--- src/rtl/wb_pkg.sv ---
// Shared types and widths for the register-bank write-back path.
// Latency: n/a (types only). Backpressure: n/a.
package wb_pkg;
    localparam int DATA_W     = 16;
    localparam int REG_ADDR_W = 4;
    localparam int NUM_REGS   = 2 ** REG_ADDR_W;

    typedef struct packed {
        logic [REG_ADDR_W-1:0] dst_reg;
        logic [DATA_W-1:0]     data;
    } wb_entry_t;

    typedef enum logic [1:0] {
        GR_IDLE,
        GR_READ,
        GR_WRITE
    } grant_t;
endpackage

--- src/rtl/writeback_scheduler_if.sv ---
// Result producer, decode read request and bank write controls of the write-back scheduler.
// Latency: n/a (wires). Backpressure: res_valid/res_ready, rd_stall. Optional WB_BYPASS_EN adds forwarding.
interface writeback_scheduler_if
    import wb_pkg::*;
#(
    parameter int DEPTH = 4
);
    localparam int CW = $clog2(DEPTH) + 1;

    logic                  res_valid;
    logic                  res_ready;
    logic [REG_ADDR_W-1:0] res_reg;
    logic [DATA_W-1:0]     res_data;
    logic                  rd_req;
    logic [REG_ADDR_W-1:0] rd_regA;
    logic [REG_ADDR_W-1:0] rd_regB;
    logic                  rd_uses_b;
    logic                  rd_stall;
    logic                  wr_en;
    logic [REG_ADDR_W-1:0] wr_reg;
    logic [DATA_W-1:0]     wr_data;
    logic [NUM_REGS-1:0]   pending_mask;
    logic [CW-1:0]         fifo_count;
`ifdef WB_BYPASS_EN
    logic                  fwd_a_valid;
    logic                  fwd_b_valid;
    logic [DATA_W-1:0]     fwd_a_data;
    logic [DATA_W-1:0]     fwd_b_data;
`endif

    modport master (
        output res_valid, res_reg, res_data, rd_req, rd_regA, rd_regB, rd_uses_b,
        input  res_ready, rd_stall, wr_en, wr_reg, wr_data, pending_mask, fifo_count
`ifdef WB_BYPASS_EN
        , input fwd_a_valid, fwd_b_valid, fwd_a_data, fwd_b_data
`endif
    );

    modport slave (
        input  res_valid, res_reg, res_data, rd_req, rd_regA, rd_regB, rd_uses_b,
        output res_ready, rd_stall, wr_en, wr_reg, wr_data, pending_mask, fifo_count
`ifdef WB_BYPASS_EN
        , output fwd_a_valid, fwd_b_valid, fwd_a_data, fwd_b_data
`endif
    );
endinterface

--- src/rtl/wb_fifo.sv ---
// Result FIFO: storage, pointers, occupancy and per-register pending mask.
// Latency: entry visible at head the cycle after push. Backpressure: push_rdy = count<DEPTH, independent of pop.
module wb_fifo
    import wb_pkg::*;
#(
    parameter int DEPTH = 4,
    localparam int PW = $clog2(DEPTH),
    localparam int CW = PW + 1
) (
    input  logic                clk,
    input  logic                rst_n,
    input  logic                push_vld,
    output logic                push_rdy,
    input  wb_entry_t           push_dat,
    input  logic                pop,
    output wb_entry_t           head,
    output logic [NUM_REGS-1:0] pending_mask,
    output logic [CW-1:0]       count
`ifdef WB_BYPASS_EN
    ,
    output wb_entry_t           ordered [DEPTH],
    output logic [DEPTH-1:0]    ordered_vld
`endif
);
    wb_entry_t        mem [DEPTH];
    logic [DEPTH-1:0] vld;
    logic [PW-1:0]    wr_ptr;
    logic [PW-1:0]    rd_ptr;
    logic             do_push;
    logic             do_pop;

    assign push_rdy = (count < CW'(DEPTH));
    assign do_push  = push_vld && push_rdy;
    assign do_pop   = pop && (count != '0);
    assign head     = mem[rd_ptr];

    always_ff @(posedge clk or negedge rst_n) begin
        if (!rst_n) begin
            wr_ptr <= '0;
            rd_ptr <= '0;
            count  <= '0;
            vld    <= '0;
        end else begin
            if (do_pop) begin
                rd_ptr      <= rd_ptr + 1'b1;
                vld[rd_ptr] <= 1'b0;
            end
            if (do_push) begin
                wr_ptr      <= wr_ptr + 1'b1;
                vld[wr_ptr] <= 1'b1;
            end
            case ({do_push, do_pop})
                2'b10:   count <= count + 1'b1;
                2'b01:   count <= count - 1'b1;
                default: count <= count;
            endcase
        end
    end

    // Payload needs no reset; vld gates every consumer.
    always_ff @(posedge clk) begin
        if (do_push) mem[wr_ptr] <= push_dat;
    end

    always_comb begin
        pending_mask = '0;
        for (int i = 0; i < DEPTH; i++) begin
            if (vld[i]) pending_mask[mem[i].dst_reg] = 1'b1;
        end
    end

`ifdef WB_BYPASS_EN
    // Age-ordered view: index 0 is the oldest (head) entry.
    always_comb begin
        logic [PW-1:0] idx;
        for (int i = 0; i < DEPTH; i++) begin
            idx            = rd_ptr + PW'(i);
            ordered[i]     = mem[idx];
            ordered_vld[i] = vld[idx];
        end
    end
`endif
endmodule

--- src/rtl/writeback_scheduler.sv ---
// Buffers results and arbitrates the shared bank port between decode reads and queued writes (WB_BYPASS_EN: forward instead of stall).
// Latency: result pushed at edge N written at edge N+1 earliest. Backpressure: res_ready=count<DEPTH; rd_stall when read not granted.
module writeback_scheduler
    import wb_pkg::*;
#(
    parameter int DEPTH = 4
) (
    input logic                  clk,
    input logic                  rst_n,
    writeback_scheduler_if.slave bus
);
    localparam int CW = $clog2(DEPTH) + 1;

    grant_t              grant;
    logic                haz;
    logic                full;
    wb_entry_t           push_dat;
    wb_entry_t           head;
    logic [CW-1:0]       count;
    logic [NUM_REGS-1:0] pending;
`ifdef WB_BYPASS_EN
    wb_entry_t           ordered [DEPTH];
    logic [DEPTH-1:0]    ordered_vld;
`endif

    assign push_dat = {bus.res_reg, bus.res_data};

    wb_fifo #(.DEPTH(DEPTH)) u_fifo (
        .clk          (clk),
        .rst_n        (rst_n),
        .push_vld     (bus.res_valid),
        .push_rdy     (bus.res_ready),
        .push_dat     (push_dat),
        .pop          (grant == GR_WRITE),
        .head         (head),
        .pending_mask (pending),
        .count        (count)
`ifdef WB_BYPASS_EN
        ,
        .ordered      (ordered),
        .ordered_vld  (ordered_vld)
`endif
    );

    assign bus.pending_mask = pending;
    assign bus.fifo_count   = count;
    assign full             = (count == CW'(DEPTH));

`ifdef WB_BYPASS_EN
    assign haz = 1'b0;
`else
    assign haz = bus.rd_req &&
                 (pending[bus.rd_regA] || (bus.rd_uses_b && pending[bus.rd_regB]));
`endif

    // A full FIDO must drain first, otherwise a stalled producer could starve writes forever.
    always_comb begin
        grant = GR_IDLE;
        if (full)                     grant = GR_WRITE;
        else if (bus.rd_req && !haz)  grant = GR_READ;
        else if (count != '0)         grant = GR_WRITE;
    end

    always_comb begin
        bus.wr_en   = 1'b0;
        bus.wr_reg  = '0;
        bus.wr_data = '0;
        if (grant == GR_WRITE) begin
            bus.wr_en   = 1'b1;
            bus.wr_reg  = head.dst_reg;
            bus.wr_data = head.data;
        end
    end

    assign bus.rd_stall = bus.rd_req && (grant != GR_READ);

`ifdef WB_BYPASS_EN
    // Later (younger) matches overwrite earlier ones.
    always_comb begin
        bus.fwd_a_valid = 1'b0;
        bus.fwd_b_valid = 1'b0;
        bus.fwd_a_data  = '0;
        bus.fwd_b_data  = '0;
        for (int i = 0; i < DEPTH; i++) begin
            if (bus.rd_req && ordered_vld[i] && ordered[i].dst_reg == bus.rd_regA) begin
                bus.fwd_a_valid = 1'b1;
                bus.fwd_a_data  = ordered[i].data;
            end
            if (bus.rd_req && bus.rd_uses_b && ordered_vld[i] &&
                ordered[i].dst_reg == bus.rd_regB) begin
                bus.fwd_b_valid = 1'b1;
                bus.fwd_b_data  = ordered[i].data;
            end
        end
    end
`endif
endmodule

--- src/flat_wrapper.sv ---
// flat-port wrapper written by rule: the top's interface ports become plain ports
module writeback_scheduler_flat import wb_pkg::*;
#(
    parameter int DEPTH = 4
)
  (clk, rst_n, bus_res_valid, bus_res_reg, bus_res_data, bus_rd_req, bus_rd_regA, bus_rd_regB, bus_rd_uses_b, bus_res_ready, bus_rd_stall, bus_wr_en, bus_wr_reg, bus_wr_data, bus_pending_mask, bus_fifo_count);
  writeback_scheduler_if #(.DEPTH(DEPTH)) bus_i ();
  input logic clk;
  input logic rst_n;
  input wire logic [$bits(bus_i.res_valid)-1:0] bus_res_valid;
  input wire logic [$bits(bus_i.res_reg)-1:0] bus_res_reg;
  input wire logic [$bits(bus_i.res_data)-1:0] bus_res_data;
  input wire logic [$bits(bus_i.rd_req)-1:0] bus_rd_req;
  input wire logic [$bits(bus_i.rd_regA)-1:0] bus_rd_regA;
  input wire logic [$bits(bus_i.rd_regB)-1:0] bus_rd_regB;
  input wire logic [$bits(bus_i.rd_uses_b)-1:0] bus_rd_uses_b;
  output wire logic [$bits(bus_i.res_ready)-1:0] bus_res_ready;
  output wire logic [$bits(bus_i.rd_stall)-1:0] bus_rd_stall;
  output wire logic [$bits(bus_i.wr_en)-1:0] bus_wr_en;
  output wire logic [$bits(bus_i.wr_reg)-1:0] bus_wr_reg;
  output wire logic [$bits(bus_i.wr_data)-1:0] bus_wr_data;
  output wire logic [$bits(bus_i.pending_mask)-1:0] bus_pending_mask;
  output wire logic [$bits(bus_i.fifo_count)-1:0] bus_fifo_count;
  assign bus_i.res_valid = bus_res_valid;
  assign bus_i.res_reg = bus_res_reg;
  assign bus_i.res_data = bus_res_data;
  assign bus_i.rd_req = bus_rd_req;
  assign bus_i.rd_regA = bus_rd_regA;
  assign bus_i.rd_regB = bus_rd_regB;
  assign bus_i.rd_uses_b = bus_rd_uses_b;
  assign bus_res_ready = bus_i.res_ready;
  assign bus_rd_stall = bus_i.rd_stall;
  assign bus_wr_en = bus_i.wr_en;
  assign bus_wr_reg = bus_i.wr_reg;
  assign bus_wr_data = bus_i.wr_data;
  assign bus_pending_mask = bus_i.pending_mask;
  assign bus_fifo_count = bus_i.fifo_count;
  writeback_scheduler #(.DEPTH(DEPTH)) u_core (.clk(clk), .rst_n(rst_n), .bus(bus_i));
endmodule
--- config.mk ---
export PLATFORM = asap7
export DESIGN_NAME = writeback_scheduler_flat
export DESIGN_NICKNAME = d
export VERILOG_FILES = /design/src/rtl/wb_pkg.sv /design/src/rtl/writeback_scheduler_if.sv /design/src/rtl/wb_fifo.sv /design/src/rtl/writeback_scheduler.sv /design/src/flat_wrapper.sv
export SDC_FILE = /design/constraint.sdc
export NUM_CORES = 1
export LEC_CHECK = 0
export BUFFER_PORTS_ARGS = -buffer_cell BUFx4_ASAP7_75t_R
export CORE_AREA = 3 3 17.2 17.4
export CORNER = BC
export CTS_CLUSTER_DIAMETER = 15
export CTS_CLUSTER_SIZE = 30
export DETAILED_ROUTE_END_ITERATION = 12
export DIE_AREA = 0 0 20.2 20.4
export PLACE_DENSITY = 0.67
export SKIP_CTS_REPAIR_TIMING = 1
export SYNTH_ARGS = -nofsm -noshare
export SYNTH_HDL_FRONTEND = slang
export SYNTH_HIERARCHICAL = 1
export SYNTH_MINIMUM_KEEP_SIZE = 0
export SYNTH_SLANG_ARGS = --single-unit
--- constraint.sdc ---
# times in ps, capacitances in fF
create_clock -name clk -period 740 [get_ports clk]
set_input_delay 74 -clock clk [delete_from_list [all_inputs] [get_ports clk]]
set_output_delay 74 -clock clk [all_outputs]
set_load 5 [all_outputs]
==> impl_metrics.json, run 1 <==
{
  "cpLargestDelayFamily": "compound AO/OA/AOI/OAI gates",
  "netlist_area_um2": 78.60,
  "area_growth_pct": 9.664,
  "clockBufferDepth": 2,
  "setup_viol": 0,
  "yosysWarnings": 34,
  "grt_pass1_vias": 5386,
  "placementRows": 52,
  "cts_buffers": 9,
  "syn_inst": 632,
  "grt_overflow": 0,
  "grt_max_degree": 42,
  "die_w_um": 20.20,
  "antennaDiodeCount": 0,
  "wirelength_um": 1854,
  "io_pins": 75,
  "finClkSkew_ps": 2.825,
  "fin_crit_ps": 443.7,
  "grt_util_m2_pct": 11.59,
  "htree_levels": 3,
  "gp_congestion": 0.5605,
  "synthFlopType": "DFFHQNx1",
  "synthArstFlopShare_pct": 12.09,
  "ys_types": 35,
  "worst-setup-path-type": "flip-flop to output pin",
  "worstMarginPinSlew_ps": 251.3,
  "fillers": 987,
  "hpwlAfterDp_um": 1371,
  "cpMostUsedCell": "AO221x1",
  "clock-root-buffer": "BUFx4",
  "use_m4_pct": 2.001,
  "cp-end-kind": "output pin",
  "vias": 5727,
  "cp.arrival_ps": 370,
  "final-hold-violation-count": 0,
  "power.density_nw_per_um2": 16120,
  "seq_area_frac_synth_pct": 34.98,
  "wl_per_cell_um": 2.338,
  "dieHeight_um": 20.40,
  "peakVddDrop_mv": 3.069,
  "antenna_left": 0,
  "die_area_um2": 412.1,
  "p_leak_nw": 52.37,
  "clk_latency_ps": 48,
  "synth.area.top_cells": "DFFHQNx1 (30%), AO21x1 (8.6%), NOR2x1 (6.8%)",
  "hp-class": "primary input to async pin",
  "worstPathCellList": "INVx1 -> AO32x1 -> AO221x1 -> NAND2x1 -> OA211x2 -> AO221x1 -> OAI22x1 -> AO211x2 -> AND2x2 -> BUFx4",
  "critPathBufInv": 2,
  "crit_fanout": 22,
  "final_util_pct": 43.39,
  "yosysTopAreaCell": "DFFHQNx1",
  "cts_tree": "built",
  "gr-usage-all-layers_pct": 5.364,
  "max_slew_margin_pct": 21.46,
  "port_buffers": 74,
  "cp_slowest_stage_delay_ps": 58,
  "layoutNonFillerInstCount": 793,
  "firstDrtPassIters": 4,
  "gr-max-usage-layer": "M2",
  "drive_above_1_share_pct": 37.45,
  "status": "completed",
  "synth_top_cell_area_share_pct": 29.68,
  "cts.reportedPaths.clkPinSlew_ps": 19,
  "drv_cap": 0,
  "initial_core_util_pct": 39.57,
  "required_ps": 666,
  "maxSlewViolCount": 0,
  "grt_first_pass_wirelength_um": 2848,
  "viasPerCell": 7.222,
  "finalNetCount": 718,
  "clkSinkCount": 91,
  "setup_tns_ps": 0,
  "synth_seq_cells": 91,
  "core_um2": 198.6,
  "placedCellCount": 778,
  "period_share_pct": 59.96,
  "fmaxAchievable_mhz": 2254,
  "startpoint_type": "flip-flop",
  "m3_usage_pct": 10.57,
  "post-route-drc-count": 0,
  "slowest_stage": "DFFHQNx1",
  "grt_setup_unrepaired": "false",
  "whs_ps": 23.33,
  "syn-mean-instance-area_um2": 0.1244,
  "drtIter0Drc": 205
}
layout make-up:
cell class | count | area (µm²) | share of cell area [%]
multi-input combinational | 436 | 43.08 | 49.98
sequential | 91 | 27.50 | 31.90
timing repair buffer | 75 | 7.640 | 8.863
tap | 104 | 3.033 | 3.518
inverter | 61 | 2.712 | 3.146
clock buffer | 12 | 1.502 | 1.742
tie | 11 | 0.4811 | 0.5582
clock inverter | 3 | 0.2479 | 0.2876
per-layer routing:
metal  wire length [µm]  share of wire, %  vias to the layer above
M1                    -                 -                     2274
M2                  721                39                     3021
M3                  872                47                      359
M4                  177               9.5                       73
M5                   83               4.5                        0
M6                    0                 0                        0
M7                    0                 0                        -
flip-flops by register name, indices dropped and copies added, names as in the netlist:
name and cells:
u_core/u_fifo/mem 80, u_core/u_fifo/vld 4, u_core/u_fifo/count 3, u_core/u_fifo/rd_ptr 2, u_core/u_fifo/wr_ptr 2
final timing paths:
kind	from	slack, ps	end	depth (start not counted)
min in group clk	u_core/u_fifo/vld[0]	38	u_core/u_fifo/vld[0]	1
min	rst_n	23	u_core/u_fifo/count[2]	1
max reg2reg	u_core/u_fifo/mem[1][16]	360	u_core/u_fifo/count[0]	13
max in group asynchronous	rst_n	702	u_core/u_fifo/wr_ptr[1]	1
min reg2reg	u_core/u_fifo/vld[0]	38	u_core/u_fifo/vld[0]	1
max	u_core/u_fifo/mem[1][16]	296	bus_wr_en	10
through the flow:
stage | worst slack (ps) | power (mW) | area (µm²)
after floorplan | 372.8 | 1.139 | 79.04
after global placement | 359.0 | 1.274 | 84.45
after detailed placement | 354.3 | 1.283 | 84.45
after CTS | 298.4 | 1.397 | 86.20
after global routing | 284.7 | 1.441 | 86.20
final | 296.3 | 1.389 | 86.20
logic make-up after synthesis:
group                  Yosys count  synth area share, %
other                            1              0.05565
flip-flops                      91                34.98
AO/OA/AOI/OAI                  214                29.01
buffers and inverters          104                10.15
AND/OR/NAND/NOR                219                25.19
XOR/XNOR                         3               0.6121
cell usage in the layout, fill, tap and decap left out, types with 18 or more instances in the layout:
cell	n
DFFHQNx1	80
AO21x1	77
OR2x2	21
BUFx4	83
AND3x1	19
OAI21x1	19
INVx1	58
AO21x2	32
AND3x2	18
AND2x2	41
OA211x2	33
NAND2x1	40
NOR2x1	61
synthesized netlist by cell type, types with 2 or more instances:
library cell and number:
DFFHQNx1 80, AO21x1 77, NOR2x1 61, INVx1 58, AND2x2 41, NAND2x1 40
OA211x2 33, AO21x2 32, OR2x2 21, AND3x1 19, OAI21x1 19, AND3x2 18
AO221x1 17, AO32x1 17, BUFx2 15, OA21x2 12, BUFx6f 11, DFFASRHQNx1 11
BUFx3 10, AND4x1 7, OR3x1 7, BUFx12f 6, INVx2 3, AO33x2 2
AOI21x1 2, NAND3x1 2, OAI22x1 2, XNOR2x2 2
report_power, final:
group | internal (mW) | switching [mW]
Clock | 0.0530 | 0.0641
Combinational | 0.415 | 0.397
Sequential | 0.356 | 0.104
No activity file was read; power rests on OpenSTA's default activity.
==> run 2, diff against run 1 <==
--- a/config.mk
+++ b/config.mk
@@ -12,7 +12,7 @@
 export CTS_CLUSTER_SIZE = 30
 export DETAILED_ROUTE_END_ITERATION = 12
 export DIE_AREA = 0 0 20.2 20.4
-export PLACE_DENSITY = 0.67
+export PLACE_DENSITY = 0.7
 export SKIP_CTS_REPAIR_TIMING = 1
 export SYNTH_ARGS = -nofsm -noshare
 export SYNTH_HDL_FRONTEND = slang
==> constraint.sdc (replaced) <==
# times in ps, capacitances in fF
create_clock -name clk -period 369 [get_ports clk]
set_input_delay 36.9 -clock clk [delete_from_list [all_inputs] [get_ports clk]]
set_output_delay 36.9 -clock clk [all_outputs]
set_load 5 [all_outputs]
==> impl_metrics.json, run 2 (same netlist as run 1, synthesis figures left out) <==
{
  "slowest_stage": "DFFHQNx2",
  "hpwlAfterDp_um": 1392,
  "grt_overflow": 0,
  "setup_viol": 22,
  "fin_crit_ps": 378.3,
  "clk_latency_ps": 50,
  "place_area_um2": 85.38,
  "core_um2": 198.6,
  "placedCellCount": 788,
  "cp.arrival_ps": 341,
  "die_area_um2": 412.1,
  "worstRegToRegCells": 15,
  "hold_path_end": "u_core/u_fifo/mem[1][6]",
  "hp-class": "primary input to flip-flop",
  "grt_first_pass_wirelength_um": 2821,
  "gp_congestion": 0.5668,
  "setup_ws_ps": -9.318,
  "cts_buffers": 9,
  "cts_tree": "built",
  "design_area_um2": 92.41,
  "io_pins": 75,
  "clkSinkCount": 91,
  "critPathBufInv": 3,
  "placementRows": 52,
  "vias": 6003,
  "largest_register_ffs": 80,
  "reg2reg_from": "u_core/u_fifo/mem[0][19]",
  "setup_tns_ps": -154.5,
  "clock-root-buffer": "BUFx4",
  "viasPerCell": 7.215,
  "required_ps": 332,
  "finClkSkew_ps": 3.401,
  "cts.reportedPaths.clkPinSlew_ps": 24,
  "cp_slowest_stage_delay_ps": 52,
  "grt_max_degree": 40,
  "worst-setup-path-type": "flip-flop to output pin",
  "finalNetCount": 756,
  "antenna_left": 0,
  "cpLargestDelayFamily": "compound AO/OA/AOI/OAI gates",
  "max_slew_margin_pct": 60.82,
  "drv_cap": 0,
  "grt_pass1_vias": 5376,
  "drtIter0Drc": 150,
  "status": "complete, but fails checks",
  "grt_setup_unrepaired": "true",
  "final-hold-violation-count": 0,
  "r2r_end": "u_core/u_fifo/count[0]",
  "hold_start": "bus_res_data[6]",
  "cp-end-kind": "output pin",
  "peakVddDrop_mv": 6.521,
  "crit_fanout": 6,
  "layout_common_cells": "AO21x1 (77), DFFHQNx1 (77), BUFx4 (61), NOR2x1 (61), INVx1 (49)",
  "period_share_pct": 102.5,
  "reg2reg_slack_ps": 15,
  "die_w_um": 20.20,
  "fillers": 988,
  "top_regs": "u_core/u_fifo/mem (80), u_core/u_fifo/vld (4), u_core/u_fifo/count (3)",
  "holdPathStages": 2,
  "firstDrtPassIters": 4,
  "violations": "setup timing",
  "area_growth_pct": 17.57,
  "port_buffers": 74,
  "layoutNonFillerInstCount": 832,
  "worstPathCellList": "BUFx3 -> NOR2x1 -> AO32x1 -> AO221x1 -> NAND2x1 -> OA211x2 -> AO221x1 -> OAI22x1 -> AO211x2 -> BUFx6f -> AND3x2 -> BUFx6f",
  "antennaDiodeCount": 0,
  "top_register": "u_core/u_fifo/mem",
  "wirelength_um": 1928,
  "gr-usage-all-layers_pct": 5.293,
  "fmaxAchievable_mhz": 2643,
  "post-route-drc-count": 0,
  "maxSlewViolCount": 0,
  "initial_core_util_pct": 39.57,
  "drive_above_1_share_pct": 43.68,
  "startpoint_type": "flip-flop",
  "power.density_nw_per_um2": 32810,
  "p_leak_nw": 58.78,
  "htree_levels": 3,
  "wl_per_cell_um": 2.317,
  "dieHeight_um": 20.40,
  "clockBufferDepth": 2,
  "worstMarginPinSlew_ps": 125.4
}
## run 2: metal layers
| metal | wire [µm] | global-route usage [%] |
|---|---|---|
| M2 | 722 | 11.28 |
| M3 | 928 | 10.55 |
| M4 | 197 | 2.085 |
| M5 | 79 | 1.806 |
| M6 | 0 | 0 |
| M7 | 0 | 0 |
## run 2: layout make-up
| type | count | area (µm²) | area share (%) |
|---|---|---|---|
| clock buffer | 11 | 1.793 | 1.941 |
| tap | 104 | 3.033 | 3.282 |
| timing repair buffer | 113 | 12.19 | 13.19 |
| clock inverter | 5 | 0.9914 | 1.073 |
| sequential | 91 | 27.54 | 29.80 |
| multi-input combinational | 436 | 43.54 | 47.11 |
| inverter | 61 | 2.843 | 3.077 |
| tie | 11 | 0.4811 | 0.5207 |
## run 2: metrics by stage
stage          hold slack [ps]  setup WS (ps)  power (mW)  utilization, %
2_1_floorplan            20.00          1.827       2.285               -
3_3_place_gp             38.17          35.69       2.565           42.98
3_5_place_dp             38.67          29.34       2.586           42.98
4_1_cts                 -16.22         -27.75       2.868           44.38
5_1_grt                  2.637         -14.92       3.129           46.52
6_report                 5.086         -9.318       3.032           46.52
## run 2: worst reg2reg max path: cells and delay by family (launching register included)
| kind | cells | stage delay [ps] |
|---|---|---|
| AOI/OAI and AO/OA | 9 | 193 |
| buffers and inverters | 3 | 59 |
| DFF | 1 | 52 |
| and+or+nand+nor | 3 | 37 |
## run 2: power breakdown
part	total (mW)	internal (mW)	switching, mW
clock network	0.292	0.144	0.148
logic	1.85	0.961	0.889
registers	0.889	0.714	0.175
## run 2: worst max path at each step
stage | start | endpoint | slack, ps | cells past startpoint
floorplan | u_core/u_fifo/mem[0][16] | u_core/u_fifo/count[0] | 2 | 16
global placement | u_core/u_fifo/mem[0][16] | bus_wr_data[6] | 36 | 12
detailed placement | u_core/u_fifo/mem[0][19] | bus_wr_data[8] | 29 | 12
CTS | u_core/u_fifo/mem[0][19] | bus_wr_data[8] | -28 | 12
global route | u_core/u_fifo/vld[1] | bus_wr_data[11] | -15 | 12
finish | u_core/u_fifo/mem[0][19] | bus_wr_data[8] | -9 | 12
==> run 3, diff against run 2 <==
--- a/config.mk
+++ b/config.mk
@@ -8,6 +8,7 @@
 export BUFFER_PORTS_ARGS = -buffer_cell BUFx4_ASAP7_75t_R
 export CORE_AREA = 3 3 17.2 17.4
 export CORNER = BC
+export CTS_BUF_LIST = BUFx4_ASAP7_75t_R
 export CTS_CLUSTER_DIAMETER = 15
 export CTS_CLUSTER_SIZE = 30
 export DETAILED_ROUTE_END_ITERATION = 12
==> impl_metrics.json, run 3 (same netlist as run 1, synthesis figures left out) <==
{
  "wirelength_um": 1931,
  "maxSlewViolCount": 0,
  "p_leak_nw": 58.00,
  "worstPathCellList": "BUFx3 -> NOR2x1 -> AO32x1 -> AO221x1 -> NAND2x1 -> OA211x2 -> AO221x1 -> OAI22x1 -> AO211x2 -> BUFx6f -> AND3x2 -> BUFx6f",
  "critPathBufInv": 3,
  "cts.reportedPaths.clkPinSlew_ps": 24,
  "htree_levels": 3,
  "cts_buffers": 9,
  "grt_setup_unrepaired": "true",
  "cpLargestDelayFamily": "compound AO/OA/AOI/OAI gates",
  "clockBufferDepth": 2,
  "io_pins": 75,
  "worst-setup-path-type": "flip-flop to output pin",
  "drive_above_1_share_pct": 43.68,
  "worstMarginPinSlew_ps": 127.3,
  "drtIter0Drc": 139,
  "clkSinkCount": 91,
  "core_um2": 198.6,
  "hpwlAfterDp_um": 1392,
  "design_area_um2": 91.71,
  "top_register": "u_core/u_fifo/mem",
  "die_area_um2": 412.1,
  "finalNetCount": 756,
  "grt_max_degree": 40,
  "fmaxAchievable_mhz": 2651,
  "power.density_nw_per_um2": 32320,
  "period_share_pct": 102.2,
  "antenna_left": 0,
  "setup_tns_ps": -132.1,
  "violations": "setup timing",
  "dieHeight_um": 20.40,
  "placedCellCount": 788,
  "crit_fanout": 6,
  "firstDrtPassIters": 6,
  "grt_pass1_vias": 5377,
  "whs_ps": 5.024,
  "grt_overflow": 0,
  "holdPathStages": 2,
  "gr-usage-all-layers_pct": 5.293,
  "grt_first_pass_wirelength_um": 2822,
  "setup_ws_ps": -8.167,
  "cp_slowest_stage_delay_ps": 52,
  "pre_cts_ws_ps": 29.34,
  "layoutNonFillerInstCount": 832,
  "hp-class": "primary input to flip-flop",
  "finClkSkew_ps": 3.559,
  "drv_cap": 0,
  "final-hold-violation-count": 0,
  "p_total_mw": 2.964,
  "placementRows": 52,
  "antennaDiodeCount": 0,
  "worstRegToRegCells": 15,
  "setup_viol": 21,
  "cts_tree": "built",
  "top_regs": "u_core/u_fifo/mem (80), u_core/u_fifo/vld (4), u_core/u_fifo/count (3)",
  "required_ps": 332,
  "max_slew_margin_pct": 60.20,
  "port_buffers": 74,
  "vias": 6035,
  "clock-root-buffer": "BUFx4",
  "fin_crit_ps": 377.2,
  "place_area_um2": 85.38,
  "area_growth_pct": 16.68,
  "cp.depth": 12,
  "cp-end-kind": "output pin",
  "gp_congestion": 0.5668,
  "layout_common_cells": "AO21x1 (77), DFFHQNx1 (77), BUFx4 (61), NOR2x1 (61), INVx1 (49)",
  "die_w_um": 20.20,
  "startpoint_type": "flip-flop",
  "status": "complete, but fails checks",
  "post-route-drc-count": 0,
  "clk_latency_ps": 50,
  "viasPerCell": 7.254,
  "peakVddDrop_mv": 5.477,
  "final_util_pct": 46.17,
  "largest_register_ffs": 80,
  "wl_per_cell_um": 2.321,
  "cp.arrival_ps": 340,
  "slowest_stage": "DFFHQNx2",
  "initial_core_util_pct": 39.57
}
-- run 3: changes by cell type in the layout (fill, tap and decap cells not counted), sizes merged --
cell	delta
BUF	-2
INV	+2
-- run 3: layout make-up --
cell class | instances | area, µm²
fillers | 992 | 106.9
flip-flops and latches | 91 | 27.54
clock buffers | 9 | 0.9185
well taps | 104 | 3.033
inverters | 61 | 2.843
tie cells | 11 | 0.4811
multi-input cells | 436 | 43.54
clock inverters | 7 | 1.166
repair buffers | 113 | 12.19
-- run 3: where the power goes --
part / internal [mW] / leakage (nW) / switching, mW
clock network: 0.0755 / 1.28 / 0.149
logic: 0.962 / 42.9 / 0.889
registers: 0.714 / 13.9 / 0.175
total: 1.75 / 58.0 / 1.21
-- run 3: final timing paths --
check	startpoint	endpoint	slack (ps)
max in group asynchronous	rst_n	u_core/u_fifo/vld[2]	342
max reg2reg	u_core/u_fifo/mem[0][19]	u_core/u_fifo/count[0]	17
min reg2reg	u_core/u_fifo/mem[1][11]	u_core/u_fifo/mem[1][11]	46
max	u_core/u_fifo/mem[0][19]	bus_wr_data[8]	-8
min in group asynchronous	rst_n	u_core/u_fifo/count[1]	14
min	bus_res_data[6]	u_core/u_fifo/mem[1][6]	5
-- run 3: routing by layer --
metal  up-vias  GRT usage [%]  wire length [µm]
M5           2          1.806                85
M3         363          10.56               923
M1        2351              -                 -
M6           0              0                 0
M4          66          2.085               187
M2        3253          11.27               734
M7           -              0                 0
